<file path="config.mk">
export PLATFORM = ihp-sg13g2
export DESIGN_NAME = alu_div_seq
export DESIGN_NICKNAME = d
export VERILOG_FILES = /design/src/rtl/alu_div_pkg.sv /design/src/rtl/div_addsub_step.sv /design/src/rtl/alu_div_seq.sv
export SDC_FILE = /design/constraint.sdc
export NUM_CORES = 1
export LEC_CHECK = 0
export BUFFER_PORTS_ARGS = -buffer_cell sg13g2_buf_4
export CORE_MARGIN = 20
export CORE_UTILIZATION = 40
export CTS_CLUSTER_SIZE = 8
export DETAILED_ROUTE_END_ITERATION = 12
export GPL_TIMING_DRIVEN = 0
export PLACE_DENSITY = 0.67
export SETUP_SLACK_MARGIN = 0.05
export SLEW_MARGIN = 20
export SYNTH_ARGS = -nofsm -noshare
export SYNTH_HDL_FRONTEND = slang
export SYNTH_HIERARCHICAL = 1
export SYNTH_SLANG_ARGS = --single-unit
</file>
<file path="constraint.sdc">
create_clock -name clk -period 3.3 [get_ports clk]
set_input_delay 0.33 -clock clk [delete_from_list [all_inputs] [get_ports clk]]
set_output_delay 0.33 -clock clk [all_outputs]
set_load 0.1 [all_outputs]
</file>
<file path="src/rtl/alu_div_pkg.sv">
// Shared types and constants for the sequential non-restoring divider.
package alu_div_pkg;

  localparam int DIV_WIDTH = 32;

  typedef enum logic [1:0] {
    IDLE = 2'd0,
    RUN  = 2'd1,
    FIX  = 2'd2,
    DONE = 2'd3
  } div_state_e;

  function automatic int div_cnt_w(input int w);
    return $clog2(w + 1);
  endfunction

  localparam int CNT_W = div_cnt_w(DIV_WIDTH);

  localparam logic [DIV_WIDTH-1:0] QUOT_DIVZ = '1;

endpackage

</file>
<file path="src/rtl/div_addsub_step.sv">
// One non-restoring step: P + (D ^ {sub}) + sub, i.e. P-D when sub=1, P+D when sub=0.
module div_addsub_step
  import alu_div_pkg::*;
#(
  parameter int WIDTH = DIV_WIDTH
) (
  input  logic [WIDTH:0] i_p,
  input  logic [WIDTH:0] i_d,
  input  logic           i_sub,
  output logic [WIDTH:0] o_p,
  output logic           o_qbit
);

  logic [WIDTH:0] w_d_cond;

  assign w_d_cond = i_d ^ {(WIDTH + 1){i_sub}};
  assign o_p      = i_p + w_d_cond + {{WIDTH{1'b0}}, i_sub};
  assign o_qbit   = ~o_p[WIDTH];

endmodule

</file>
<file path="src/rtl/alu_div_seq.sv">
// Multi-cycle non-restoring divider with start/done handshake.
// Signed operation (is_signed port) is compiled in only with DIV_SIGNED_EN.
//
// state | meaning
// IDLE  | waiting for start; results held
// RUN   | one add/sub iteration per cycle, WIDTH cycles
// FIX   | remainder correction, result sign fix-up and load
// DONE  | done pulse for one cycle
module alu_div_seq
  import alu_div_pkg::*;
#(
  parameter int WIDTH = DIV_WIDTH
) (
  input  logic             clk,
  input  logic             rst,
  input  logic             start,
  input  logic [WIDTH-1:0] dividend,
  input  logic [WIDTH-1:0] divisor,
`ifdef DIV_SIGNED_EN
  input  logic             is_signed,
`endif
  output logic             busy,
  output logic             done,
  output logic [WIDTH-1:0] quotient,
  output logic [WIDTH-1:0] remainder,
  output logic             div_by_zero
);

  localparam int ITER = WIDTH;
  localparam int CW   = div_cnt_w(WIDTH);
  localparam logic [CW-1:0] LAST = CW'(ITER - 1);

  div_state_e       r_state, w_next;
  logic [WIDTH:0]   r_p;
  logic [WIDTH-1:0] r_q, r_d;
  logic [CW-1:0]    r_cnt;
  logic [WIDTH-1:0] r_quot, r_rem;
  logic             r_dbz, r_neg_q, r_neg_r;

  logic             w_sgn, w_a_neg, w_b_neg, w_fix, w_sub, w_qbit;
  logic [WIDTH-1:0] w_a_mag, w_b_mag;
  logic [WIDTH:0]   w_step_p, w_new_p, w_p_fix;

`ifdef DIV_SIGNED_EN
  assign w_sgn = is_signed;
`else
  assign w_sgn = 1'b0;
`endif

  assign w_a_neg = w_sgn & dividend[WIDTH-1];
  assign w_b_neg = w_sgn & divisor[WIDTH-1];
  assign w_a_mag = w_a_neg ? -dividend : dividend;
  assign w_b_mag = w_b_neg ? -divisor : divisor;

  // The single adder serves both RUN (shifted P, sign-selected op) and FIX (plain P+D).
  assign w_fix    = (r_state == FIX);
  assign w_step_p = w_fix ? r_p : {r_p[WIDTH-1:0], r_q[WIDTH-1]};
  assign w_sub    = w_fix ? 1'b0 : ~r_p[WIDTH];
  assign w_p_fix  = r_p[WIDTH] ? w_new_p : r_p;

  div_addsub_step #(.WIDTH(WIDTH)) u_step (
    .i_p    (w_step_p),
    .i_d    ({1'b0, r_d}),
    .i_sub  (w_sub),
    .o_p    (w_new_p),
    .o_qbit (w_qbit)
  );

  always_ff @(posedge clk) begin
    if (rst) r_state <= IDLE;
    else     r_state <= w_next;
  end

  always_comb begin
    w_next = r_state;
    busy   = 1'b0;
    done   = 1'b0;
    case (r_state)
      IDLE: if (start) w_next = (divisor == '0) ? DONE : RUN;
      RUN: begin
        busy = 1'b1;
        if (r_cnt == LAST) w_next = FIX;
      end
      FIX: begin
        busy   = 1'b1;
        w_next = DONE;
      end
      DONE: begin
        done   = 1'b1;
        w_next = IDLE;
      end
      default: w_next = IDLE;
    endcase
  end

  always_ff @(posedge clk) begin
    if (rst) begin
      r_p     <= '0;
      r_q     <= '0;
      r_d     <= '0;
      r_cnt   <= '0;
      r_quot  <= '0;
      r_rem   <= '0;
      r_dbz   <= 1'b0;
      r_neg_q <= 1'b0;
      r_neg_r <= 1'b0;
    end else begin
      case (r_state)
        IDLE: if (start) begin
          r_p     <= '0;
          r_q     <= w_a_mag;
          r_d     <= w_b_mag;
          r_cnt   <= '0;
          r_neg_q <= w_a_neg ^ w_b_neg;
          r_neg_r <= w_a_neg;
          if (divisor == '0) begin
            r_quot <= '1;
            r_rem  <= dividend;
            r_dbz  <= 1'b1;
          end
        end
        RUN: begin
          r_p   <= w_new_p;
          r_q   <= {r_q[WIDTH-2:0], w_qbit};
          r_cnt <= r_cnt + CW'(1);
        end
        FIX: begin
          r_p    <= w_p_fix;
          r_quot <= r_neg_q ? -r_q : r_q;
          r_rem  <= r_neg_r ? -w_p_fix[WIDTH-1:0] : w_p_fix[WIDTH-1:0];
          r_dbz  <= 1'b0;
        end
        default: ;
      endcase
    end
  end

  assign quotient    = r_quot;
  assign remainder   = r_rem;
  assign div_by_zero = r_dbz;

endmodule

</file>
After elaboration in Yosys (flattened, before gate mapping)
Index checks and enable logic that the tools add are counted.
{"block": "word_totals", "reg_bits": 170, "input_bits": 67, "out_inout_bits": 67}
{"block": "op_classes", "addsub": 3, "eq_ne": 7, "mux": 24, "n_bitwise": 3, "reduce_logical": 11}
{"op": "one-hot mux 32 bit (2 select lines)", "count": 3}
{"op": "2-to-1 mux 32 bit", "count": 5}
{"op": "2-to-1 mux 33 bit", "count": 3}
{"op": "one-hot mux 33 bit (3 select lines)", "count": 1}
{"op": "adder 33 x 1 -> 33 bit", "count": 1}
{"op": "adder 33 bit", "count": 1}
{"op": "XOR 32 x 33 -> 33 bit", "count": 1}
{"op": "zero test 32 bit", "count": 1}
{"op": "one-hot mux 6 bit (2 select lines)", "count": 1}
{"op": "one-hot mux 2 bit (4 select lines)", "count": 1}
{"op": "AND reduction 2 bit", "count": 4}
{"op": "adder 6 x 1 -> 6 bit (second input constant)", "count": 1}
{"op": "== test 6 x 5 -> 1 bit (second input constant)", "count": 1}
{"op": "2-to-1 mux 2 bit", "count": 3}
{"op": "2-to-1 mux 6 bit", "count": 1}
{"op": "inequality test 2 bit (second input constant)", "count": 3}
{"op": "2-to-1 mux 1 bit", "count": 5}
{"op": "== test 2 bit (second input constant)", "count": 2}
{"op": "nonzero test 2 bit", "count": 2}
{"op": "AND reduction 3 bit", "count": 1}
{"op": "nonzero test 3 bit", "count": 1}
{"op": "== test 2 x 1 -> 1 bit (second input constant)", "count": 1}
{"op": "zero test 2 bit", "count": 1}
{"op": "NOT 1 bit", "count": 2}
{"op": "other kinds (2)", "count": 2}

Depth between registers and ports, before layout
Gate-level depths: netlist of run 1.
{"block": "depth", "depth_word": 7, "depth_mapped": 24, "depth_no_buf": 17}

Hierarchy
The synthesis of run 1 kept the hierarchy.
{"mod": "alu_div_seq", "instances": 1, "cells_per_inst": 1269, "area_each_um2": 18729.4, "seq_area_each_um2": 8328.1}
{"mod": "div_addsub_step", "instances": 1, "cells_per_inst": 659, "area_each_um2": 6772.3, "seq_area_each_um2": 0.0}

Least setup slack after synthesis of run 1
No wires, ideal clock.
{"block": "synth_timing", "kind": "reg2reg", "start": "register r_state[1]", "end": "register r_rem[29], in the netlist remainder[29]", "setup_time_ns": 0.118, "t_arrival_ns": 2.778, "required_time_ns": 3.182, "slack_ns": 0.404, "stages_incl_launch_ff": 22, "period_less_slack_ns": 2.896, "cell_sequence": "dfrbpq_1 > buf_8 > nor2b_1 > buf_4 > buf_2 > buf_2 > nand2_1 > o21ai_1 > buf_16 > xnor2_1 > or3_2 > a21oi_2 > nand4_1 > a21o_1 > o21ai_1 > a21oi_2 > and4_1 > nor4_2 > nand2b_1 > o21ai_1 > a221oi_1 > and3_1"}
{"block": "synth_via", "word_cells_on_any_way": 13, "classes_between": "add/sub (2); eq/ne (3); mux (4); bitwise (1); reduce/logical (3)"}
{"item": "start, declared", "line": "alu_div_seq.sv:33", "text": "div_state_e r_state, w_next;"}
{"item": "start signal, assigned", "line": "alu_div_seq.sv:71", "text": "else r_state <= w_next;"}
{"item": "== test 2 bit", "line": "alu_div_seq.sv:56", "text": "assign w_fix = (r_state == FIX);"}
{"item": "2-to-1 mux 33 bit", "line": "alu_div_seq.sv:57", "text": "assign w_step_p = w_fix ? r_p : {r_p[WIDTH-1:0], r_q[WIDTH-1]};"}
{"item": "named net w_step_p[9]", "line": "alu_div_seq.sv:42", "text": "logic [WIDTH:0] w_step_p, w_new_p, w_p_fix;"}
{"item": "adder 33 bit", "line": "div_addsub_step.sv:17", "text": "assign o_p = i_p + w_d_cond + {{WIDTH{1'b0}}, i_sub};"}
{"item": "adder 33 x 1 -> 33 bit", "line": "div_addsub_step.sv:17"}
{"item": "named net w_new_p[29]", "line": "alu_div_seq.sv:42"}
{"item": "2-to-1 mux 33 bit", "line": "alu_div_seq.sv:59", "text": "assign w_p_fix = r_p[WIDTH] ? w_new_p : r_p;"}
{"item": "one-hot mux 32 bit (2 select lines)", "line": "alu_div_seq.sv:108", "text": "case (r_state)"}
{"item": "end signal, assigned", "line": "alu_div_seq.sv:118", "text": "r_rem <= dividend;"}
{"item": "end signal, assigned", "line": "alu_div_seq.sv:130", "text": "r_rem <= r_neg_r ? -w_p_fix[WIDTH-1:0] : w_p_fix[WIDTH-1:0];"}
{"item": "end, declared", "line": "alu_div_seq.sv:37", "text": "logic [WIDTH-1:0] r_quot, r_rem;"}
The timed path passes the listed nets, and every way through them passes these cells.
A chain may end at the register's enable or synchronous reset.

Final worst setup path of run 1
{"block": "layout_timing", "start": "register r_state[1]", "end": "register r_rem[29], in the netlist remainder[29]"}
{"block": "layout_via", "elab_chain_cells": 7, "word_cells_on_any_way": 13, "classes_between": "add/sub (2); eq/ne (3); mux (4); bitwise (1); reduce/logical (3)"}
{"item": "== test 2 bit *", "line": "alu_div_seq.sv:56"}
{"item": "2-to-1 mux 1 bit *", "line": "alu_div_seq.sv:58", "text": "assign w_sub = w_fix ? 1'b0 : ~r_p[WIDTH];"}
{"item": "named net w_sub", "line": "alu_div_seq.sv:40", "text": "logic w_sgn, w_a_neg, w_b_neg, w_fix, w_sub, w_qbit;"}
{"item": "XOR 32 x 33 -> 33 bit", "line": "div_addsub_step.sv:16", "text": "assign w_d_cond = i_d ^ {(WIDTH + 1){i_sub}};"}
{"item": "adder 33 bit", "line": "div_addsub_step.sv:17"}
{"item": "adder 33 x 1 -> 33 bit *", "line": "div_addsub_step.sv:17"}
{"item": "named net w_new_p[29]", "line": "alu_div_seq.sv:42"}
{"item": "2-to-1 mux 33 bit *", "line": "alu_div_seq.sv:59"}
{"item": "one-hot mux 32 bit (2 select lines) *", "line": "alu_div_seq.sv:108"}
Mark *: on every way through the listed nets, which the timed path passes. The rest lies on a longest branch.

==> impl_metrics.py, run 1 <==
metrics = {
    "hold_path": {
        "min_from": "divisor[20]",
        "min_path_cells": 3,
        "hold_end": "r_d[20]",
        "hp-class": "in -> reg",
    },
    "logic_synthesis": {
        "synthFlopType": "dfrbpq_1",
        "synth_cells": 1928,
        "ys_ff_latch": 170,
        "syn_area_per_cell_um2": 13.23,
        "ys_types": 38,
        "synth_warnings": 4,
        "synth_area_um2": 25500,
        "ys_seq_area_frac": 0.3266,
    },
    "detailed_routing": {
        "drt_iter0_drc": 1331,
        "drc": 0,
        "routed-wl-metal3_mm": 34.43,
        "metal4_length_mm": 5.862,
        "drt-total-wl_mm": 77.03,
        "dr.pass1.iters": 5,
        "ant_nets": 0,
        "vias": 16370,
        "wl_per_cell_um": 30.22,
        "vias_per_cell": 6.424,
        "wl_metal2_mm": 36.60,
    },
    "power": {
        "intPower_mw": 5.544,
        "p_clk_frac": 0.285,
        "netSwitchingPower_mw": 2.300,
        "power.density_nw_per_um2": 232.2,
        "power.total_mw": 7.845,
        "p_seq_frac": 0.383,
        "power_frac_comb": 0.333,
        "peakVddDrop_uv": 7306,
        "swShare": 0.2931,
        "p_leak_nw": 2038,
    },
    "floorplan": {
        "die-area_um2": 85560,
        "row_count": 66,
        "ios": 134,
        "start_util": 0.4057,
        "die_height_um": 292.5,
        "core_um2": 62870,
        "die_x_um": 292.5,
        "n_tap_cell": 0,
    },
    "setup_path": {
        "r2r_cells": 31,
        "cp.arrival_ns": 3.52,
        "end_kind": "register",
        "worstSetupStartpointType": "register",
        "reg2reg_slack_ns": 0.04,
        "critPathSlowestCell": "nor4_2",
        "rr_startpoint": "r_state[1]",
        "required_ns": 3.56,
        "critical_path.max_fanout": 8,
        "slowest_delay_ns": 0.19,
        "worst-setup-path-type": "reg -> reg",
        "r2r-end": "remainder[29]",
    },
    "sta": {
        "hold_ws_ns": 0.1266,
        "drv_fanout": 1,
        "fin_setup_tns_ns": 0,
        "period_needed_ns": 3.265,
        "clock.fmax_ghz": 0.3063,
        "min_period_over_period": 0.9893,
        "slew_viol_final": 0,
        "relSlewSlack": 0.7786,
        "tightest_slew_ns": 0.5552,
        "setup_violations": 0,
        "rsz0062_at_grt": "true",
        "hold_viol_final": 0,
        "setup_ws_ns": 0.03523,
        "worst_clock_skew_ns": 0.009095,
    },
    "final_layout": {
        "drive_gt1_frac": 0.1557,
        "nets": 2608,
        "layout_commonest_cell": "buf_1",
        "antenna_cells": 0,
        "final_util": 0.5375,
        "final_cell_mix": "293 x buf_1, 244 x o21ai_1, 170 x tiehi",
        "num-fill-cells": 3604,
        "area_delta_synth_final_pct": 32.49,
    },
    "cts": {
        "clk_path_buf_depth": 3,
        "htreeDepth": 5,
        "cts_buffers": 49,
        "cts_tree": "done",
        "clkLatencyLatePin_ns": 0.38,
        "cts_sinks": 170,
        "cts.clk_slew.worst_paths_ns": 0.04,
        "cts-root-buf": "buf_8",
    },
    "placed_design": {
        "numPortBuffers": 131,
        "dp_hpwl_mm": 60.78,
        "gp_congestion": 0.5146,
        "pre_cts_slack_ns": -1.835,
    },
    "job": {
        "drv_cap": 0,
    },
    "grt": {
        "grt_pass1_vias": 15470,
        "antenna_found_initial": 0,
        "grt_usage": 0.1128,
        "grt_max_degree": 17,
        "grt_pass1_wl_mm": 111.5,
        "grt-ovfl-total": 0,
    },
    "run_status": {
        "status": "finished, violations left",
        "violations": "fanout limit",
    },
}
==> through the flow <==
| step | instance area [um^2] | std cells |
|---|---|---|
| CTS | 32280 | 2489 |
| global route | 33790 | 2549 |
| floorplan | 26730 | 2097 |
| global placement | 28630 | 2228 |
| detailed placement | 29680 | 2372 |
| finish | 33790 | 2549 |
==> power groups by stage <==
stage | registers (mW) | clock network (mW) | logic (mW)
4_1_cts | 3.00 | 2.24 | 2.29
3_3_place_gp | 3.02 | 0 | 1.94
3_5_place_dp | 3.03 | 0 | 2.04
6_report | 3.00 | 2.23 | 2.61
5_1_grt | 3.01 | 2.33 | 2.80
2_1_floorplan | 3.00 | 0 | 1.46
==> area by class of cell <==
cell class | instances | area (um^2) | share of cell area
multi-input combinational | 1448 | 14860 | 0.4398
sequential | 170 | 8330 | 0.2465
timing repair buffer | 393 | 4719 | 0.1397
buffer | 191 | 2439 | 0.07217
clock buffer | 49 | 1504 | 0.04451
tie | 171 | 1241 | 0.03673
inverter | 117 | 640.5 | 0.01896
clock inverter | 10 | 54.43 | 0.001611
==> how the worst max path moves through the flow <==
stage | end | start | cells past startpoint
after floorplan | remainder[29] | r_state[1] | 21
after global placement | remainder[31] | r_state[1] | 21
after detailed placement | remainder[4] | r_state[1] | 32
after CTS | remainder[31] | r_state[1] | 24
after global routing | remainder[31] | r_state[1] | 26
final | remainder[29] | r_state[1] | 31
==> synth_stat cells (all sizes together) (5+ instances only) <==
cell    number  area share
and2        23      0.0082
xnor2       71       0.040
and3        40       0.020
dfrbpq     170        0.33
inv        117       0.025
xor2        28       0.016
buf        191       0.073
o21ai      244       0.087
nand3b       6      0.0030
nand2      170       0.048
and4         5      0.0028
a22oi       39       0.017
a221oi     104       0.059
a21oi      144       0.052
mux2        18       0.013
nand2b      80       0.029
nor2       164       0.047
nor2b       55       0.020
nand4       11      0.0047
nor4        19       0.012
nor3        49       0.017
or2         14      0.0051
nand3       67       0.024
or4         35       0.020
a21o        52       0.026
or3         10      0.0051
==> worst max-delay path: cells and delay by family (launching register included) <==
kind	cells	cell delay, ns
AOI/OAI and AO/OA	5	0.62
buffers and inverters	17	1.38
DFF	1	0.18
and+or+nand+nor	9	0.94
==> state kept, by name (all words and copies together), names as in the netlist <==
name,flops
quotient,32
r_cnt,6
r_d,32
remainder,32
r_p,33
div_by_zero,1
r_q,32
r_state,2
==> cells by family (layout without fill, tap and decap cells) <==
logic type | after synthesis | after routing | share of synthesized area
other cells | 2 | 171 | 0.0005692
compound gates | 583 | 583 | 0.2406
simple gates | 748 | 748 | 0.2648
flops | 170 | 170 | 0.3266
xor+xnor | 99 | 99 | 0.05635
mux | 18 | 18 | 0.01288
buf+inv | 308 | 760 | 0.09826
==> routing by layer <==
metal / share of wire / vias to the layer above / GRT usage
Metal3: 0.45 / 887 / 0.1861
Metal2: 0.48 / 7536 / 0.2691
Metal5: 0.0017 / - / 0
Metal1: - / 7933 / -
Metal4: 0.076 / 18 / 0.004839
==> repair_timing <==
| action | in CTS | in global routing |
|---|---|---|
| endpoints found under the setup margin | 62 | 42 |
| hold buffers | 0 | 0 |
| setup buffers | 58 | 69 |
| pin swaps | 35 | 79 |
| gates resized for setup | 115 | 97 |
Power figures use the tool's default switching activity.
==> inputs of run 2 (changes only) <==
- CAP_MARGIN: not set -> 30
- GPL_TIMING_DRIVEN: 0 -> not set
==> impl_metrics.py, run 2 (same netlist as run 1, synthesis figures left out) <==
metrics = {
    "power": {
        "peakVddDrop_uv": 9419,
        "p_leak_nw": 2174,
        "power.density_nw_per_um2": 237.8,
    },
    "setup_path": {
        "cp.arrival_ns": 3.30,
        "required_ns": 3.56,
        "critPathSlowestCell": "nor4_2",
        "crit_top_cell": "o21ai_1",
        "worstPathCellList": "nor2b_2 -> buf_8 -> buf_8 -> buf_4 -> o21ai_1 -> nand2b_1 -> a21oi_1 -> or3_1 -> nand4_1 -> nand4_1 -> a221oi_1 -> o21ai_1 -> buf_2 -> a21oi_2 -> nor4_1 -> nor4_2 -> nand2b_1 -> o21ai_1 -> a221oi_1 -> and3_1",
        "worstSetupStartpointType": "register",
        "r2r-end": "remainder[29]",
        "reg2reg_slack_ns": 0.25,
        "worst-setup-path-type": "reg -> reg",
        "end_kind": "register",
        "r2r_cells": 20,
        "rr_startpoint": "r_state[1]",
        "slowest_delay_ns": 0.24,
        "critical_path.max_fanout": 8,
    },
    "detailed_routing": {
        "dr.pass1.iters": 5,
        "ant_nets": 0,
        "vias_per_cell": 6.308,
        "drt_iter0_drc": 803,
        "vias": 14860,
        "drc": 0,
        "wl_per_cell_um": 25.62,
        "drt-total-wl_mm": 60.35,
    },
    "final_layout": {
        "largest_register_ffs": 33,
        "final_util": 0.4832,
        "antenna_cells": 0,
        "num-fill-cells": 3830,
        "drive_gt1_frac": 0.09550,
        "stdcell_count": 2356,
        "final_cell_mix": "244 x o21ai_1, 237 x buf_1, 170 x nand2_1, 170 x dfrbpq_1, 170 x tiehi",
        "top_register": "r_p",
        "area_delta_synth_final_pct": 19.11,
        "layout_commonest_cell": "o21ai_1",
        "nets": 2415,
    },
    "cts": {
        "htreeDepth": 5,
        "cts_buffers": 49,
        "cts_tree": "done",
        "clk_path_buf_depth": 3,
        "cts-root-buf": "buf_8",
        "cts.clk_slew.worst_paths_ns": 0.03,
        "cts_sinks": 170,
        "clkLatencyLatePin_ns": 0.39,
    },
    "grt": {
        "antenna_found_initial": 0,
        "grt_pass1_wl_mm": 93.69,
        "grt_usage": 0.09117,
        "grt-ovfl-total": 0,
        "grt_pass1_vias": 14360,
        "grt_max_degree": 17,
    },
    "placed_design": {
        "gp_congestion": 0.5168,
        "placed_cells": 2267,
        "dp_hpwl_mm": 48.57,
        "numPortBuffers": 133,
        "pre_cts_slack_ns": 0.06439,
    },
    "floorplan": {
        "ios": 134,
        "row_count": 66,
        "n_tap_cell": 0,
        "core_um2": 62870,
        "die_height_um": 292.5,
        "die_x_um": 292.5,
        "die-area_um2": 85560,
        "start_util": 0.4057,
    },
    "sta": {
        "worst_clock_skew_ns": 0.01772,
        "rsz0062_at_grt": "false",
        "min_period_over_period": 0.9229,
        "period_needed_ns": 3.046,
        "drv_fanout": 1,
        "fin_setup_tns_ns": 0,
        "tightest_slew_ns": 0.5141,
        "setup_violations": 0,
        "clock.fmax_ghz": 0.3283,
        "hold_viol_final": 0,
        "setup_ws_ns": 0.2544,
        "relSlewSlack": 0.7950,
        "slew_viol_final": 0,
    },
    "run_status": {
        "violations": "fanout limit",
        "status": "finished, violations left",
    },
    "hold_path": {
        "hp-class": "in -> reg",
        "hold_end": "r_d[29]",
        "min_from": "divisor[29]",
        "min_path_cells": 3,
    },
    "job": {
        "drv_cap": 0,
    },
}
-- run 2: area by class of cell --
class	instances	area (um^2)	area share
Clock buffer	49	1504	0.04952
Clock inverter	10	54.43	0.001792
Inverter	117	636.9	0.02097
Multi-Input combinational cell	1448	14690	0.4835
Sequential cell	170	8328	0.2742
Tie cell	171	1241	0.04086
Timing Repair Buffer	391	3925	0.1292
-- run 2: stage by stage --
step	power [mW]	hold WS [ns]	area, um^2
after detailed placement	4.960	0.2951	28530
after global placement	4.920	0.2892	28530
final	7.222	0.1298	30380
after CTS	7.167	0.09860	30100
after global routing	7.547	0.1000	30380
after floorplan	4.466	0.2755	26730
-- run 2: layer usage --
metal   part of all wire  track usage  routed length (um)  vias to the layer above
Metal4             0.050     0.001966                3036                        2
Metal2              0.54       0.2401               32660                     6818
Metal3              0.41       0.1342               24640                      500
Metal5           0.00022            0                  13                        -
Metal1                 -            -                   -                     7541
-- run 2: worst max-delay path, delay by kind of cell, from the launching register on --
kind,cells,cell delay [ns]
buffers and inverters,4,0.41
AND/OR/NAND/NOR,9,1.38
flip-flops,1,0.23
AO/OA/AOI/OAI,7,0.91
-- run 2: worst max path at each step --
stage,startpoint,end,slack [ns],cells after the start
finish,r_state[1],remainder[29],0.25,20
global route,r_state[1],remainder[23],0.02,21
CTS,r_state[1],remainder[29],0.06,18
detailed placement,r_state[1],remainder[30],0.06,17
global placement,r_state[1],remainder[30],0.17,17
floorplan,r_state[1],remainder[29],0.40,21
-- run 2: what timing repair did --
item / in CTS / in global routing
endpoints found under the setup margin: 1 / 21
hold buffers: 0 / 0
resized for setup: 0 / 11
pin swaps: 1 / 12
setup buffers: 1 / 29
-- run 2: report_power, final --
group	switching, mW	internal [mW]	total (mW)
Clock	0.737	1.45	2.19
Sequential	0.0826	2.93	3.02
Combinational	1.21	0.807	2.02
Total	2.03	5.19	7.22
==> inputs of run 3 (changes only) <==
- ABC_AREA: not set -> 1
- CAP_MARGIN: 30 -> 20
- CTS_CLUSTER_SIZE: 8 -> not set
- PLACE_DENSITY: 0.67 -> 0.69
==> impl_metrics.py, run 3 <==
metrics = {
    "run_status": {
        "status": "finished, violations left",
        "violations": "fanout limit",
    },
    "cts": {
        "htreeDepth": 5,
        "cts.clk_slew.worst_paths_ns": 0.03,
        "clk_path_buf_depth": 3,
        "clkLatencyLatePin_ns": 0.37,
        "cts_hold_buf": 0,
        "cts-root-buf": "buf_8",
        "cts_sinks": 170,
        "cts_tree": "done",
        "cts_buffers": 49,
    },
    "power": {
        "intPower_mw": 5.781,
        "power_frac_comb": 0.356,
        "netSwitchingPower_mw": 2.766,
        "p_seq_frac": 0.394,
        "power.density_nw_per_um2": 351.5,
        "peakVddDrop_uv": 8142,
        "p_clk_frac": 0.250,
        "power.total_mw": 8.548,
        "swShare": 0.3235,
        "p_leak_nw": 1587,
    },
    "placed_design": {
        "numPortBuffers": 133,
        "placed_cells": 1785,
        "pre_cts_slack_ns": 0.1824,
        "gp_congestion": 0.5139,
        "dp_hpwl_mm": 32.48,
    },
    "sta": {
        "hold_viol_final": 0,
        "worst_clock_skew_ns": 0.007979,
        "period_needed_ns": 2.951,
        "relSlewSlack": 0.8330,
        "setup_violations": 0,
        "setup_ws_ns": 0.3488,
        "rsz0062_at_grt": "false",
        "clock.fmax_ghz": 0.3388,
        "slew_viol_final": 0,
        "drv_fanout": 1,
        "fin_setup_tns_ns": 0,
        "min_period_over_period": 0.8943,
        "tightest_slew_ns": 0.4188,
    },
    "final_layout": {
        "regArea_um2": 8330,
        "nets": 1912,
        "multi_input_area_um2": 8900,
        "final_cell_mix": "257 x inv_1, 178 x o21ai_1, 170 x tiehi",
        "stdcell_count": 1853,
        "num-fill-cells": 2833,
        "final_util": 0.5111,
        "largest_register_ffs": 33,
        "top_register": "r_p",
        "drive_gt1_frac": 0.1554,
        "layout_commonest_cell": "inv_1",
        "antenna_cells": 0,
        "area_delta_synth_final_pct": 24.42,
    },
    "grt": {
        "antenna_found_initial": 0,
        "grt_usage": 0.07644,
        "grt_pass1_vias": 10070,
        "grt_pass1_wl_mm": 62.53,
        "grt-ovfl-total": 0,
        "grt_max_degree": 17,
    },
    "detailed_routing": {
        "drc": 0,
        "dr.pass1.iters": 4,
        "drt-total-wl_mm": 40.04,
        "drt_iter0_drc": 558,
        "vias": 9861,
        "ant_nets": 0,
        "wl_per_cell_um": 21.61,
        "vias_per_cell": 5.322,
    },
    "floorplan": {
        "n_tap_cell": 0,
        "core_um2": 47570,
        "start_util": 0.4108,
        "die_height_um": 261.0,
        "die-area_um2": 68140,
        "ios": 134,
        "die_x_um": 261.0,
        "row_count": 57,
    },
    "logic_synthesis": {
        "yosysTopAreaCell": "dfrbpq_1",
        "synth_area_um2": 19540,
        "synthFlopType": "dfrbpq_1",
        "synth_cells": 1452,
        "ys_types": 32,
        "yosysMostFrequentCell": "inv_1",
        "syn_area_per_cell_um2": 13.46,
        "yosys-top-cells-count": "248 x inv_1, 178 x o21ai_1, 170 x dfrbpq_1",
        "ys_ff_latch": 170,
        "synth_warnings": 4,
        "synth_top_area_frac": 0.4261,
        "synth_area_leaders": "dfrbpq_1 43%, o21ai_1 8.3%, inv_1 6.9%",
        "ys_seq_area_frac": 0.4261,
    },
    "setup_path": {
        "cp_top_family": "simple AND/OR/NAND/NOR gates",
        "end_kind": "register",
        "critical_path.max_fanout": 7,
        "cp.arrival_ns": 3.18,
        "critPathSlowestCell": "dfrbpq_2",
        "path_buf_inv": 3,
        "slowest_delay_ns": 0.23,
        "worstSetupStartpointType": "register",
        "required_ns": 3.53,
        "crit_top_cell": "nand2_2",
        "worst-setup-path-type": "reg -> reg",
    },
    "job": {
        "drv_cap": 0,
    },
    "hold_path": {
        "hp-class": "in -> reg",
    },
}
==> run 3: power groups by stage <==
stage / sequential (mW) / clock [mW] / combinational, mW
3_3_place_gp: 3.38 / 0 / 2.92
5_1_grt: 3.39 / 2.26 / 3.38
6_report: 3.36 / 2.14 / 3.05
2_1_floorplan: 3.51 / 0 / 2.25
3_5_place_dp: 3.38 / 0 / 2.99
4_1_cts: 3.36 / 2.16 / 3.01
==> run 3: metal layers <==
layer	wire (um)	vias to the layer above	track usage
Metal1	-	5388	-
Metal2	20170	4332	0.1785
Metal3	19220	139	0.1317
Metal4	649	2	0.0001263
Metal5	1	-	0
==> run 3: final cells by class <==
type / count / area share
Inverter: 253 / 0.05723
Clock inverter: 10 / 0.002238
Sequential cell: 170 / 0.3426
Tie cell: 171 / 0.05104
Timing Repair Buffer: 262 / 0.1191
Clock buffer: 49 / 0.06186
Multi-Input combinational cell: 938 / 0.3660
==> run 3: per-stage QoR <==
stage	hold slack [ns]	instance area [um^2]
2_1_floorplan	0.2737	20770
6_report	0.1155	24320
5_1_grt	0.08697	24320
3_5_place_dp	0.2865	22660
3_3_place_gp	0.2854	22660
4_1_cts	0.09823	24220
==> run 3: cell families (layout without fill, tap and decap cells) <==
family          after synthesis  in the layout  share of synthesized area
buf+inv                     342            574                     0.1184
other cells                   2            171                  0.0007427
xor+xnor                     63             63                    0.04679
compound gates              394            394                     0.2038
simple gates                481            481                     0.2042
flops                       170            170                     0.4261
==> run 3: worst paths after layout <==
check	from	end	slack [ns]	cells past startpoint
worst max-delay path	r_state[0]	r_p[31]	0.35	37
worst min-delay path	rst	r_cnt[1]	0.12	2
worst max register to register	r_state[0]	r_p[31]	0.35	37
worst min register to register	r_d[31]	r_d[31]	0.29	2
==> run 3: worst reg2reg max path: cells and delay by family, from the launching register on <==
kind                      cells  stage delay, ns
AOI/OAI and AO/OA             4            0.41
DFF                           1            0.23
buffers and inverters         3            0.27
and+or+nand+nor              28            1.69
xor gates and xnor gates      2            0.24
==> run 3: timing repair <==
item,CTS,global route
endpoints found under the setup margin,0,19
setup buffers,0,9
resized for setup,0,10
